[src/rtl/cpu_pkg.sv]
// -----------------------------------------------------------------------------
// cpu_pkg
//   Shared types and constants for the conditional-execution stage.
//   - cond_e  : the sixteen encodings of the instr[31:28] condition field
//   - nzcv_t  : the 4-bit architectural flag word, bit order {N,Z,C,V}
//   - FLAG_*  : bit positions of each flag inside nzcv_t
//   - flags_signed_ge : N==V, the "signed greater-or-equal" term that
//     GE/LT/GT/LE all build on
// -----------------------------------------------------------------------------
package cpu_pkg;

  typedef enum logic [3:0] {
    EQ = 4'b0000,  // Z set
    NE = 4'b0001,  // Z clear
    CS = 4'b0010,  // C set
    CC = 4'b0011,  // C clear
    MI = 4'b0100,  // N set
    PL = 4'b0101,  // N clear
    VS = 4'b0110,  // V set
    VC = 4'b0111,  // V clear
    HI = 4'b1000,  // unsigned higher
    LS = 4'b1001,  // unsigned lower or same
    GE = 4'b1010,  // signed greater or equal
    LT = 4'b1011,  // signed less than
    GT = 4'b1100,  // signed greater than
    LE = 4'b1101,  // signed less or equal
    AL = 4'b1110,  // always
    NV = 4'b1111   // never (reserved encoding, treated as never-execute)
  } cond_e;

  typedef logic [3:0] nzcv_t;

  localparam int unsigned FLAG_N = 3;
  localparam int unsigned FLAG_Z = 2;
  localparam int unsigned FLAG_C = 1;
  localparam int unsigned FLAG_V = 0;

  // Signed comparison result after a SUBS/CMP: a>=b exactly when the sign
  // bit agrees with the overflow bit.
  function automatic logic flags_signed_ge(input nzcv_t f);
    return (f[FLAG_N] == f[FLAG_V]);
  endfunction

endpackage : cpu_pkg

[src/rtl/cond_check.sv]
// -----------------------------------------------------------------------------
// cond_check
//   Purely combinational condition evaluator. Decides whether an instruction
//   with condition field `cond` executes given the flag word `nzcv`.
//   Kept stateless so a pipelined stage can instantiate it against whichever
//   flag copy it needs (architectural, forwarded, ...).
//
// Ports
//   cond     in  4  instr[31:28] condition field
//   nzcv     in  4  flag word {N,Z,C,V} to evaluate against
//   cond_ex  out 1  1 = instruction executes
// -----------------------------------------------------------------------------
module cond_check
  import cpu_pkg::*;
(
  input  logic [3:0] cond,
  input  logic [3:0] nzcv,
  output logic       cond_ex
);

  logic n_flag;
  logic z_flag;
  logic c_flag;
  logic v_flag;
  logic sge;

  assign n_flag = nzcv[FLAG_N];
  assign z_flag = nzcv[FLAG_Z];
  assign c_flag = nzcv[FLAG_C];
  assign v_flag = nzcv[FLAG_V];
  assign sge    = flags_signed_ge(nzcv);

  always_comb begin
    // NOTE: a default assignment at the top of every always_comb guarantees
    // every path drives the output, so no latch can be inferred even if a
    // case arm is later removed.
    cond_ex = 1'b0;
    unique case (cond_e'(cond))
      EQ: cond_ex =  z_flag;
      NE: cond_ex = ~z_flag;
      CS: cond_ex =  c_flag;
      CC: cond_ex = ~c_flag;
      MI: cond_ex =  n_flag;
      PL: cond_ex = ~n_flag;
      VS: cond_ex =  v_flag;
      VC: cond_ex = ~v_flag;
      HI: cond_ex =  c_flag & ~z_flag;
      LS: cond_ex = ~c_flag |  z_flag;
      GE: cond_ex =  sge;
      LT: cond_ex = ~sge;
      GT: cond_ex = ~z_flag & sge;
      LE: cond_ex =  z_flag | ~sge;
      AL: cond_ex = 1'b1;
      NV: cond_ex = 1'b0;  // reserved encoding never executes
      default: cond_ex = 1'b0;
    endcase
  end

endmodule : cond_check

[src/rtl/cond_logic.sv]
// -----------------------------------------------------------------------------
// cond_logic
//   Conditional-execution stage between the instruction decoder and DataPath.
//   Holds the architectural NZCV register, evaluates the instruction's
//   condition against it and gates the decoder's raw strobes. The carry flag
//   is exported registered for shifter and ADC/SBC use.
//
// Parameters
//   RESET_FLAGS  NZCV value loaded on reset, bit order {N,Z,C,V}
//
// Ports
//   clk          in   1  system clock, all state updates on posedge
//   reset        in   1  synchronous active-high reset
//   cond         in   4  instr[31:28] condition field
//   alu_flags    in   4  {N,Z,C,V} produced by this cycle's ALU result
//   flag_write   in   2  [1] update N,Z   [0] update C,V
//   pc_s         in   1  raw branch / PC-write request
//   reg_w        in   1  raw register-file write request
//   mem_w        in   1  raw data-memory write request
//   no_write     in   1  compare-class op, never writes the register file
//   pc_src       out  1  gated pc_s
//   reg_write    out  1  gated reg_w
//   mem_write    out  1  gated mem_w
//   carry        out  1  registered C flag
//   flags        out  4  registered NZCV
// -----------------------------------------------------------------------------
module cond_logic
  import cpu_pkg::*;
#(
  parameter logic [3:0] RESET_FLAGS = 4'b0000
) (
  input  logic       clk,
  input  logic       reset,
  input  logic [3:0] cond,
  input  logic [3:0] alu_flags,
  input  logic [1:0] flag_write,
  input  logic       pc_s,
  input  logic       reg_w,
  input  logic       mem_w,
  input  logic       no_write,
  output logic       pc_src,
  output logic       reg_write,
  output logic       mem_write,
  output logic       carry,
  output logic [3:0] flags
);

  nzcv_t flags_q;
  nzcv_t flags_d;
  logic  cond_ex;
  logic  upd_nz;
  logic  upd_cv;

  // The condition is always judged on the committed flags, never on this
  // cycle's ALU output: an instruction cannot predicate on its own result.
  cond_check u_cond_check (
    .cond    (cond),
    .nzcv    (flags_q),
    .cond_ex (cond_ex)
  );

  // A failing instruction is squashed entirely, including its flag update.
  assign upd_nz = cond_ex & flag_write[1];
  assign upd_cv = cond_ex & flag_write[0];

  always_comb begin
    flags_d = flags_q;
    if (upd_nz) begin
      flags_d[FLAG_N] = alu_flags[FLAG_N];
      flags_d[FLAG_Z] = alu_flags[FLAG_Z];
    end
    if (upd_cv) begin
      flags_d[FLAG_C] = alu_flags[FLAG_C];
      flags_d[FLAG_V] = alu_flags[FLAG_V];
    end
  end

  // NOTE: state registers use non-blocking assignment so every flop samples
  // pre-edge values regardless of block ordering in simulation.
  always_ff @(posedge clk) begin
    if (reset) begin
      flags_q <= RESET_FLAGS;  // reset overrides any same-edge flag write
    end else begin
      flags_q <= flags_d;
    end
  end

  assign pc_src    = pc_s  & cond_ex;
  assign mem_write = mem_w & cond_ex;
  assign reg_write = reg_w & cond_ex & ~no_write;

  assign carry = flags_q[FLAG_C];
  assign flags = flags_q;

endmodule : cond_logic
[config.mk]
export PLATFORM = ihp-sg13g2
export DESIGN_NAME = cond_logic
export DESIGN_NICKNAME = d
export VERILOG_FILES = /design/src/rtl/cpu_pkg.sv /design/src/rtl/cond_check.sv /design/src/rtl/cond_logic.sv
export SDC_FILE = /design/constraint.sdc
export NUM_CORES = 1
export LEC_CHECK = 0
export ABC_CLOCK_PERIOD_IN_PS = 3000
export BUFFER_PORTS_ARGS = -buffer_cell sg13g2_buf_4
export CAP_MARGIN = 20
export CORE_AREA = 22 22 85 88
export DETAILED_ROUTE_END_ITERATION = 7
export DIE_AREA = 0 0 107 110
export PLACE_DENSITY = 0.47
export SYNTH_ARGS = -nofsm -noshare
export SYNTH_HDL_FRONTEND = slang
export SYNTH_SLANG_ARGS = --single-unit
[constraint.sdc]
create_clock -name clk -period 3 [get_ports clk]
set_input_delay 0.15 -clock clk [delete_from_list [all_inputs] [get_ports clk]]
set_output_delay 0.15 -clock clk [all_outputs]
set_load 0.02 [all_outputs]
# Yosys cells after proc, flatten, opt, wreduce, memory -nomap -nowiden

Cells that the tools add are included.

Register bits after elaboration: 4
Logic and storage cells: 36

Equal/unequal tests: 16
Multiplexer cells: 1
Bitwise gates (word level): 16
Reduce and logical (&&, ||, !) cells: 1

Operators with widths:

| operator           | count |
|---|---|
| $eq 4x4->1 const B | 8 |
| $eq 4x3->1 const B | 4 |
| $pmux 1 s16        | 1 |
| $and 1x1->1        | 8 |
| $eq 4x2->1 const B | 2 |
| $not 1->1          | 6 |
| $eq 4x1->1 const B | 1 |
| $logic_not 4->1    | 1 |
| $or 1x1->1         | 2 |
| $eq 1x1->1         | 1 |

# Logic depth before layout (Yosys ltp)

Gate-level depths: netlist (run 1).

Depth in word-level cells: 6
Depth in mapped cells: 7
Mapped depth without buffers: 6

# Cells and area by module

A second synthesis (run 1) with hierarchy kept.

Cells, all modules: 49
Area, all modules: 662.2 µm²

By module, submodules not included:

| module     | instances | cells each | area an instance (µm²) | sequential area each (µm²) |
|---|---|---|---|---|
| cond_logic | 1         | 24         | 410.1                  | 196.0 |
| cond_check | 1         | 25         | 252.2                  | 0.0 |

# Worst setup path after synthesis (run 1)

No wires, ideal clock.

Path kind: reg-to-reg
From: register flags_q[3], in the netlist flags[3]
To: register flags_q[2], in the netlist flags[2]
Arrival time: 1.124 ns
Data required time: 2.877 ns
Setup slack: 1.753 ns
Stages on the path, launching flop included: 7
Path buffers: 0
Clock period less this slack: 1.247 ns
Cell sequence: dfrbpq_1 xnor2_1 mux2_2 o21ai_1 a221oi_1 nor2b_1 mux2_2

Longest elaborated chain between the ends: 5
Elaborated cells on any way between the ends: 7

RTL lines:

| what                     | RTL line                           | RTL |
|---|---|---|
| start: declaration       | cond_logic.sv:48                   | `nzcv_t flags_q;` |
| start signal: assignment | cond_logic.sv:84                   | `flags_q <= flags_d;` |
| $eq 1x1->1               | cpu_pkg.sv:41                      | `return (f[FLAG_N] == f[FLAG_V]);` |
| $not 1->1                | cond_check.sv:50, cond_check.sv:52 |  |
| $or 1x1->1               | cond_check.sv:52                   | `LE: cond_ex = z_flag \| ~sge;` |
| $pmux 1 s16 (*)          | cond_check.sv:38                   | `unique case (cond_e'(cond))` |
| $and 1x1->1 (*)          | cond_logic.sv:63                   | `assign upd_nz = cond_ex & flag_write[1];` |

Every way passes the cells marked *; elsewhere a longest branch is shown, timed or not.
A chain may end at the register's enable or synchronous reset.

# Worst setup path after layout (run 1)

From: register flags_q[3], in the netlist flags[3]
To: output port reg_write

Longest elaborated chain between the ends: 6
Elaborated cells on any way between the ends: 8

RTL lines:

| what                         | RTL line                           | RTL |
|---|---|---|
| $eq 1x1->1                   | cpu_pkg.sv:41                      |  |
| $not 1->1                    | cond_check.sv:50, cond_check.sv:52 |  |
| $or 1x1->1                   | cond_check.sv:52                   |  |
| $pmux 1 s16 (*)              | cond_check.sv:38                   |  |
| $and 1x1->1 (*) (2 in a row) | cond_logic.sv:90                   | `assign reg_write = reg_w & cond_ex & ~no_write;` |
| end: declaration             | cond_logic.sv:42                   | `output logic reg_write,` |

Marks and branches as above.

==> results of run 1 <==
[path summary, 6_finish.rpt]
kind / depth (start not counted) / endpoint / from
max: 6 / reg_write / flags[3]$_SDFFE_PP0P_
min: 3 / flags[2]$_SDFFE_PP0P_ / alu_flags[2]
max reg2reg: 6 / flags[1]$_SDFFE_PP0P_ / flags[3]$_SDFFE_PP0P_
min reg2reg: 2 / flags[0]$_SDFFE_PP0P_ / flags[0]$_SDFFE_PP0P_
[final cells by class]
type,instances,area [sq um]
Fill cell,287,2974
Multi-Input combinational cell,39,451.8
Timing Repair Buffer,24,341.1
Sequential cell,4,196.0
Tie cell,4,29.03
Clock buffer,3,27.22
Inverter,4,21.77
[worst max-delay path: cells and delay by family, from the launching register on]
family,cells,cell delay [ps]
flip-flops,1,220
buffers and inverters,1,140
XOR/XNOR,1,130
AND/OR/NAND/NOR,1,130
AO/OA/AOI/OAI,2,270
multiplexers,1,200
[power by group]
part | internal (mW) | switching [mW]
registers | 0.0768 | 0.00272
logic | 0.0320 | 0.0201
clock network | 0.0194 | 0.0121
[cells in the mapped netlist]
cell type / count / area share
nor2b_1: 14 / 0.18
mux2_2: 5 / 0.14
dfrbpq_1: 4 / 0.28
inv_1: 4 / 0.031
xnor2_1: 4 / 0.082
a221oi_1: 3 / 0.062
and2_1: 2 / 0.026
nand2_1: 2 / 0.021
nor2_1: 2 / 0.021
nor3_1: 2 / 0.026
o21ai_1: 2 / 0.026
a21o_1: 1 / 0.018
a21oi_1: 1 / 0.013
buf_1: 1 / 0.010
buf_8: 1 / 0.033
mux2_1: 1 / 0.026
tiehi: 1 / 0.010
[logic make-up after synthesis]
logic type,after synthesis,share of synthesized area
AOI/OAI and AO/OA,7,0.1179
other,1,0.01026
xor gates and xnor gates,4,0.08205
muxes,6,0.1667
and+or+nand+nor,22,0.2718
DFF,4,0.2769
buffers and inverters,6,0.07436
[per-layer routing]
layer	wire [microns]	global-route usage
Metal2	788	0.05147
Metal3	883	0.03694
Metal4	0	0
Metal5	0	0
[metrics by stage]
step	power, mW	util	hold slack (ps)
2_1_floorplan	0.1094	-	327.7
3_3_place_gp	0.1334	0.2573	434.7
3_5_place_dp	0.1330	0.2573	432.2
4_1_cts	0.1651	0.2640	289.9
5_1_grt	0.1713	0.2640	289.0
6_report	0.1634	0.2640	293.9
==> impl_metrics.json, run 1 <==
{
  "status": "finished clean",
  "place_hpwl_microns": 1467,
  "path_clk_slew_ps": 30,
  "die-height_microns": 110,
  "avgViaCountPerCell": 4.885,
  "r2r_setup_slack_ps": 1690,
  "die-area_sq_mm": 0.01177,
  "overflow": 0,
  "place_area_sq_mm": 0.001040,
  "route.detailed.drc": 0,
  "drv_cap": 0,
  "ant_nets": 0,
  "drt_iter0_drc": 9,
  "rsz0062_at_grt": "no",
  "ir_worst_vdd_uv": 1323,
  "row_count": 17,
  "drv_fanout": 0,
  "cp-end-kind": "primary output",
  "cp_max_fo": 5,
  "grt_antenna_before_repair": 0,
  "max_slew.worst_pin.slew_ps": 342.2,
  "final_cells": 78,
  "root_buffer": "buf_2",
  "cpPeakStageDelay_ps": 220,
  "finalHoldViolCount": 0,
  "taps": 0,
  "min_period_over_period": 0.4610,
  "start_kind": "flip-flop",
  "grt_pass1_vias": 433,
  "hold_class": "in2reg",
  "fin_ws_ps": 1617,
  "largest_reg_flops": 4,
  "fp.dieW_microns": 107,
  "drive_gt1_frac": 0.3974,
  "syn_avg_cell_area_sq_um": 14.15,
  "gp_congestion": 0.5057,
  "criticalPathCategory": "reg2out",
  "max_freq_ghz": 0.7230,
  "yosysWarnings": 1,
  "grt_max_degree": 9,
  "ys_seq_area_frac": 0.2769,
  "syn-cell-area_sq_um": 707.6,
  "nNetsFinal": 96,
  "final_common_cell": "buf_4",
  "cts_inserted_buffers": 3,
  "finalSetupViolations": 0,
  "postCtsHoldBufs": 0,
  "p_per_area_mw_per_mm2": 153.1,
  "coreArea_sq_mm": 0.004041,
  "final.min_clock_period_ps": 1383,
  "h-tree-depth": 1,
  "cts_buffer_depth": 2,
  "finalMaxSlewViolations": 0,
  "cts_resized": 0,
  "grt_pass1_wl_microns": 2584,
  "clk_latency_ps": 130,
  "final_cell_mix": "buf_4 (23), nor2b_1 (14), mux2_2 (5)",
  "tns_ps": 0,
  "area_delta_synth_final_pct": 50.77,
  "antennaDiodeCount": 0,
  "fin_area_sq_mm": 0.001067,
  "synth_cell_type_count": 17,
  "power.leakage_nw": 191.5,
  "initial_utilization": 0.1751,
  "syn-instance-count": 50,
  "portBuffers": 23,
  "final.setup_skew_ps": 0.4838,
  "routed_wl_microns": 1672,
  "firstDrtPassIters": 2,
  "crit_chain": "xnor2_1 -> mux2_2 -> o21ai_1 -> a221oi_1 -> nor3_1 -> buf_4",
  "post-place-cells": 75,
  "pin_count": 24,
  "crit_required_ps": 2850,
  "place_ws_ps": 1511,
  "cts_sinks": 4,
  "crit_slowest_cell": "dfrbpq_1",
  "grt_util_all_layers": 0.02174,
  "cts_tree": "done",
  "arrival_ps": 1230,
  "cts_post_setup_buffers_inserted": 0,
  "synth-seq-cells": 4,
  "wl_per_cell_microns": 21.44,
  "vias": 381,
  "maxSlewHeadroom": 0.8635
}
No activity file was read; power rests on OpenSTA's default activity.
==> run 2, diff against run 1 <==
ABC_CLOCK_PERIOD_IN_PS = 1140   (was 3000)
PLACE_DENSITY = 0.49   (was 0.47)
clock period = 1.14 ns   (was 3 ns; I/O delays follow)
==> impl_metrics.json, run 2 (synthesized netlist as in run 1, its figures left out) <==
{
  "status": "finished with violations",
  "failed_checks": "setup timing",
  "avgViaCountPerCell": 4.670,
  "portBuffers": 23,
  "nNetsFinal": 106,
  "fillers": 300,
  "final.min_clock_period_ps": 1199,
  "tns_ps": -355.1,
  "coreArea_sq_mm": 0.004041,
  "drt_iter0_drc": 13,
  "h-tree-depth": 1,
  "routed_wl_microns": 1766,
  "maxSlewHeadroom": 0.9405,
  "p_per_area_mw_per_mm2": 387.5,
  "path_clk_slew_ps": 30,
  "cts_sinks": 4,
  "p_seq_frac": 0.463,
  "max_slew.worst_pin.slew_ps": 149.2,
  "grt_antenna_before_repair": 0,
  "drv_fanout": 0,
  "cts_buffer_depth": 2,
  "intPower_mw": 0.3514,
  "firstDrtPassIters": 4,
  "vias": 411,
  "row_count": 17,
  "finalMaxSlewViolations": 0,
  "cp-end-kind": "flip-flop",
  "ant_nets": 0,
  "r2r_setup_slack_ps": -60,
  "max_freq_ghz": 0.8340,
  "r2r_start": "flags[3]$_SDFFE_PP0P_",
  "min_period_over_period": 1.052,
  "grt_pass1_vias": 481,
  "fp.dieW_microns": 107,
  "start_kind": "flip-flop",
  "root_buffer": "buf_2",
  "initial_utilization": 0.1751,
  "p_sw_frac": 0.2187,
  "rr_worst_depth": 7,
  "die-height_microns": 110,
  "cts_inserted_buffers": 3,
  "area_delta_synth_final_pct": 64.10,
  "fin_ws_ps": -59.08,
  "grt_pass1_wl_microns": 2944,
  "post-route-util": 0.2874,
  "final_cell_mix": "buf_4 (23), nor2b_1 (12), buf_1 (9)",
  "cp-startpoint": "flags[3]$_SDFFE_PP0P_",
  "die-area_sq_mm": 0.01177,
  "cp_max_fo": 4,
  "route.detailed.drc": 0,
  "r2r_end": "flags[1]$_SDFFE_PP0P_",
  "min_path_cells": 3,
  "grt_util_all_layers": 0.02408,
  "criticalPathCategory": "reg2reg",
  "largest_reg_flops": 4,
  "pin_count": 24,
  "arrival_ps": 1220,
  "taps": 0,
  "finalSetupViolations": 7,
  "ir_worst_vdd_uv": 2910,
  "cts_tree": "done",
  "final_common_cell": "buf_4",
  "min_from": "alu_flags[3]",
  "antennaDiodeCount": 0,
  "hold_class": "in2reg",
  "rsz0062_at_grt": "yes",
  "crit_required_ps": 1160,
  "finalPower_mw": 0.4500,
  "gp_congestion": 0.5101,
  "drive_gt1_frac": 0.4318,
  "whs_ps": 202.1,
  "wl_per_cell_microns": 20.07,
  "finalHoldViolCount": 0,
  "overflow": 0,
  "pwr-share-clk": 0.187,
  "switchingPower_mw": 0.09841,
  "hold_end": "flags[3]$_SDFFE_PP0P_",
  "clk_latency_ps": 130,
  "final.setup_skew_ps": 1.018,
  "power.share.combinational": 0.350,
  "grt_max_degree": 9,
  "drv_cap": 0,
  "power.leakage_nw": 183.7,
  "place_hpwl_microns": 1558
}
## run 2: cell type report
cell class,count,area [sq um],area share
inverters,4,21.77,0.01875
multi-input cells,39,466.3,0.4016
repair buffers,34,417.3,0.3594
clock buffers,3,27.22,0.02344
tie cells,4,29.03,0.02500
flip-flops and latches,4,199.6,0.1719
## run 2: worst max-delay path, stage by stage, from the launching register on
cell and delay, ps:
dfrbpq_2 200, xnor2_1 110, mux2_2 200, o21ai_1 90
a221oi_1 100, buf_2 110, nor2b_2 80, mux2_2 190
## run 2: metrics by stage
stage          instance area [sq um]  instances  worst slack [ps]
6_report                        1161         88            -59.08
5_1_grt                         1161         88            -200.5
4_1_cts                         1161         88            -58.16
3_5_place_dp                    1094         82            -74.60
3_3_place_gp                    1094         82            -53.78
2_1_floorplan                  733.0         53            -51.09
## run 2: routing by layer
layer	routed length [microns]	global-route usage	up-vias
Metal5	0	0	-
Metal4	0	0	0
Metal1	-	-	242
Metal2	906	0.06005	169
Metal3	860	0.03854	0
## run 2: how the worst max path moves through the flow
stage,cells past startpoint,endpoint
finish,7,flags[1]$_SDFFE_PP0P_
global route,8,mem_write
CTS,7,reg_write
detailed placement,6,flags[1]$_SDFFE_PP0P_
global placement,6,flags[1]$_SDFFE_PP0P_
floorplan,6,flags[0]$_SDFFE_PP0P_
## run 2: power groups by stage
stage	Combinational [mW]	Sequential (mW)	Clock, mW
floorplan	0.0738	0.215	0
global placement	0.149	0.210	0
detailed placement	0.148	0.210	0
CTS	0.160	0.209	0.0862
global route	0.173	0.210	0.0982
finish	0.158	0.209	0.0840
## run 2: repair_timing
action	4_1_cts	5_1_grt
pin swaps	3	0
hold buffers	0	0
resized for setup	5	0
endpoints found under the setup margin	7	7
setup buffers	3	0
==> run 3, diff against run 2 <==
ABC_CLOCK_PERIOD_IN_PS = 1100   (was 1140)
clock period = 1.1 ns   (was 1.14 ns; I/O delays follow)
==> impl_metrics.json, run 3 (synthesized netlist as in run 1, its figures left out) <==
{
  "place_hpwl_microns": 1572,
  "crit_slowest_cell": "dfrbpq_2",
  "grt_antenna_before_repair": 0,
  "cp_max_fo": 4,
  "coreArea_sq_mm": 0.004041,
  "portBuffers": 23,
  "vias": 420,
  "final.min_clock_period_ps": 1227,
  "drv_fanout": 0,
  "status": "finished with violations",
  "routed_wl_microns": 1866,
  "drv_cap": 0,
  "cp-end-kind": "flip-flop",
  "final.setup_skew_ps": 0.5663,
  "ir_worst_vdd_uv": 2546,
  "grt_util_all_layers": 0.02444,
  "place_ws_ps": -111.3,
  "path_clk_slew_ps": 30,
  "ant_nets": 0,
  "fin_area_sq_mm": 0.001156,
  "arrival_ps": 1250,
  "grt_max_degree": 9,
  "fillers": 289,
  "cts_tree": "done",
  "grt_pass1_vias": 484,
  "taps": 0,
  "grt_pass1_wl_microns": 3009,
  "largest_reg_flops": 4,
  "crit_chain": "xnor2_1 -> mux2_2 -> o21ai_1 -> a221oi_1 -> buf_2 -> nor2b_2 -> mux2_2",
  "maxSlewHeadroom": 0.9312,
  "row_count": 17,
  "cts_sinks": 4,
  "crit_top_cell": "mux2_2",
  "max_freq_ghz": 0.8147,
  "final_cell_mix": "buf_4 (23), nor2b_1 (12), buf_1 (7)",
  "cts_inserted_buffers": 3,
  "finalMaxSlewViolations": 0,
  "die-area_sq_mm": 0.01177,
  "fp.dieW_microns": 107,
  "clk_latency_ps": 140,
  "fin_ws_ps": -127.5,
  "min_period_over_period": 1.116,
  "rsz0062_at_grt": "yes",
  "root_buffer": "buf_2",
  "cpPeakStageDelay_ps": 200,
  "wl_per_cell_microns": 21.45,
  "p_per_area_mw_per_mm2": 405.5,
  "power.leakage_nw": 186.4,
  "overflow": 0,
  "initial_utilization": 0.1751,
  "die-height_microns": 110,
  "antennaDiodeCount": 0,
  "finalSetupViolations": 7,
  "gp_congestion": 0.5114,
  "final_cells": 87,
  "place_area_sq_mm": 0.001096,
  "tns_ps": -810.6,
  "pin_count": 24,
  "cts_buffer_depth": 2,
  "start_kind": "flip-flop",
  "final_common_cell": "buf_4",
  "area_delta_synth_final_pct": 63.33,
  "whs_ps": 197.3,
  "max_slew.worst_pin.slew_ps": 172.6,
  "criticalPathCategory": "reg2reg",
  "post-place-cells": 82,
  "nNetsFinal": 105,
  "crit_required_ps": 1120,
  "drive_gt1_frac": 0.4483,
  "drt_iter0_drc": 33,
  "h-tree-depth": 1,
  "failed_checks": "setup timing",
  "avgViaCountPerCell": 4.828,
  "route.detailed.drc": 0,
  "firstDrtPassIters": 4,
  "finalHoldViolCount": 0,
  "hold_class": "in2reg"
}
[run 3: cell types whose count changed in the layout (fill, tap and decap cells not counted), sizes merged]
cell  delta
buf      -1
[run 3: path summary, 6_finish.rpt]
check,from,endpoint,slack [ps],cells past startpoint
hold reg to reg,flags[0]$_SDFFE_PP0P_,flags[0]$_SDFFE_PP0P_,490,3
setup / recovery,flags[0]$_SDFFE_PP0P_,flags[1]$_SDFFE_PP0P_,-130,7
setup reg to reg,flags[0]$_SDFFE_PP0P_,flags[1]$_SDFFE_PP0P_,-130,7
hold / removal,alu_flags[3],flags[3]$_SDFFE_PP0P_,200,3
[run 3: layout make-up]
type / instances / area (sq um) / area share
tie cells: 4 / 29.03 / 0.02512
clock buffers: 3 / 27.22 / 0.02355
flip-flops and latches: 4 / 199.6 / 0.1727
multi-input cells: 39 / 466.3 / 0.4035
inverters: 4 / 21.77 / 0.01884
repair buffers: 33 / 411.9 / 0.3564
[run 3: per-stage QoR]
stage                       util  power, mW
after detailed placement  0.2712     0.3732
after CTS                 0.2860     0.4715
after floorplan                -     0.2998
final                     0.2860     0.4687
after global placement    0.2712     0.3728
after global routing      0.2860     0.4969
[run 3: what timing repair did]
action,in CTS,in global routing
endpoints found under the hold margin,0,0
setup buffers,2,0
pin swaps,2,1
gates resized for setup,5,0
hold buffers,0,0
setup endpoints to repair,7,7
[run 3: routing by layer]
| metal | wire (microns) | GRT usage | part of all wire |
|---|---|---|---|
| Metal2 | 1023 | 0.06495 | 0.55 |
| Metal5 | 0 | 0 | 0 |
| Metal4 | 3 | 0 | 0.0016 |
| Metal3 | 838 | 0.03599 | 0.45 |
[run 3: worst max-delay path: cells and delay by family, from the launching register on]
family / cells / cell delay (ps)
and+or+nand+nor: 1 / 80
AOI/OAI and AO/OA: 2 / 210
DFF: 1 / 200
muxes: 2 / 390
xor gates and xnor gates: 1 / 120
buffers and inverters: 1 / 120
[run 3: power breakdown]
group          total [mW]  internal (mW)  switching (mW)
registers           0.216          0.211         0.00492
logic               0.164         0.0997          0.0646
clock network      0.0887         0.0531          0.0354
total               0.469          0.364           0.105
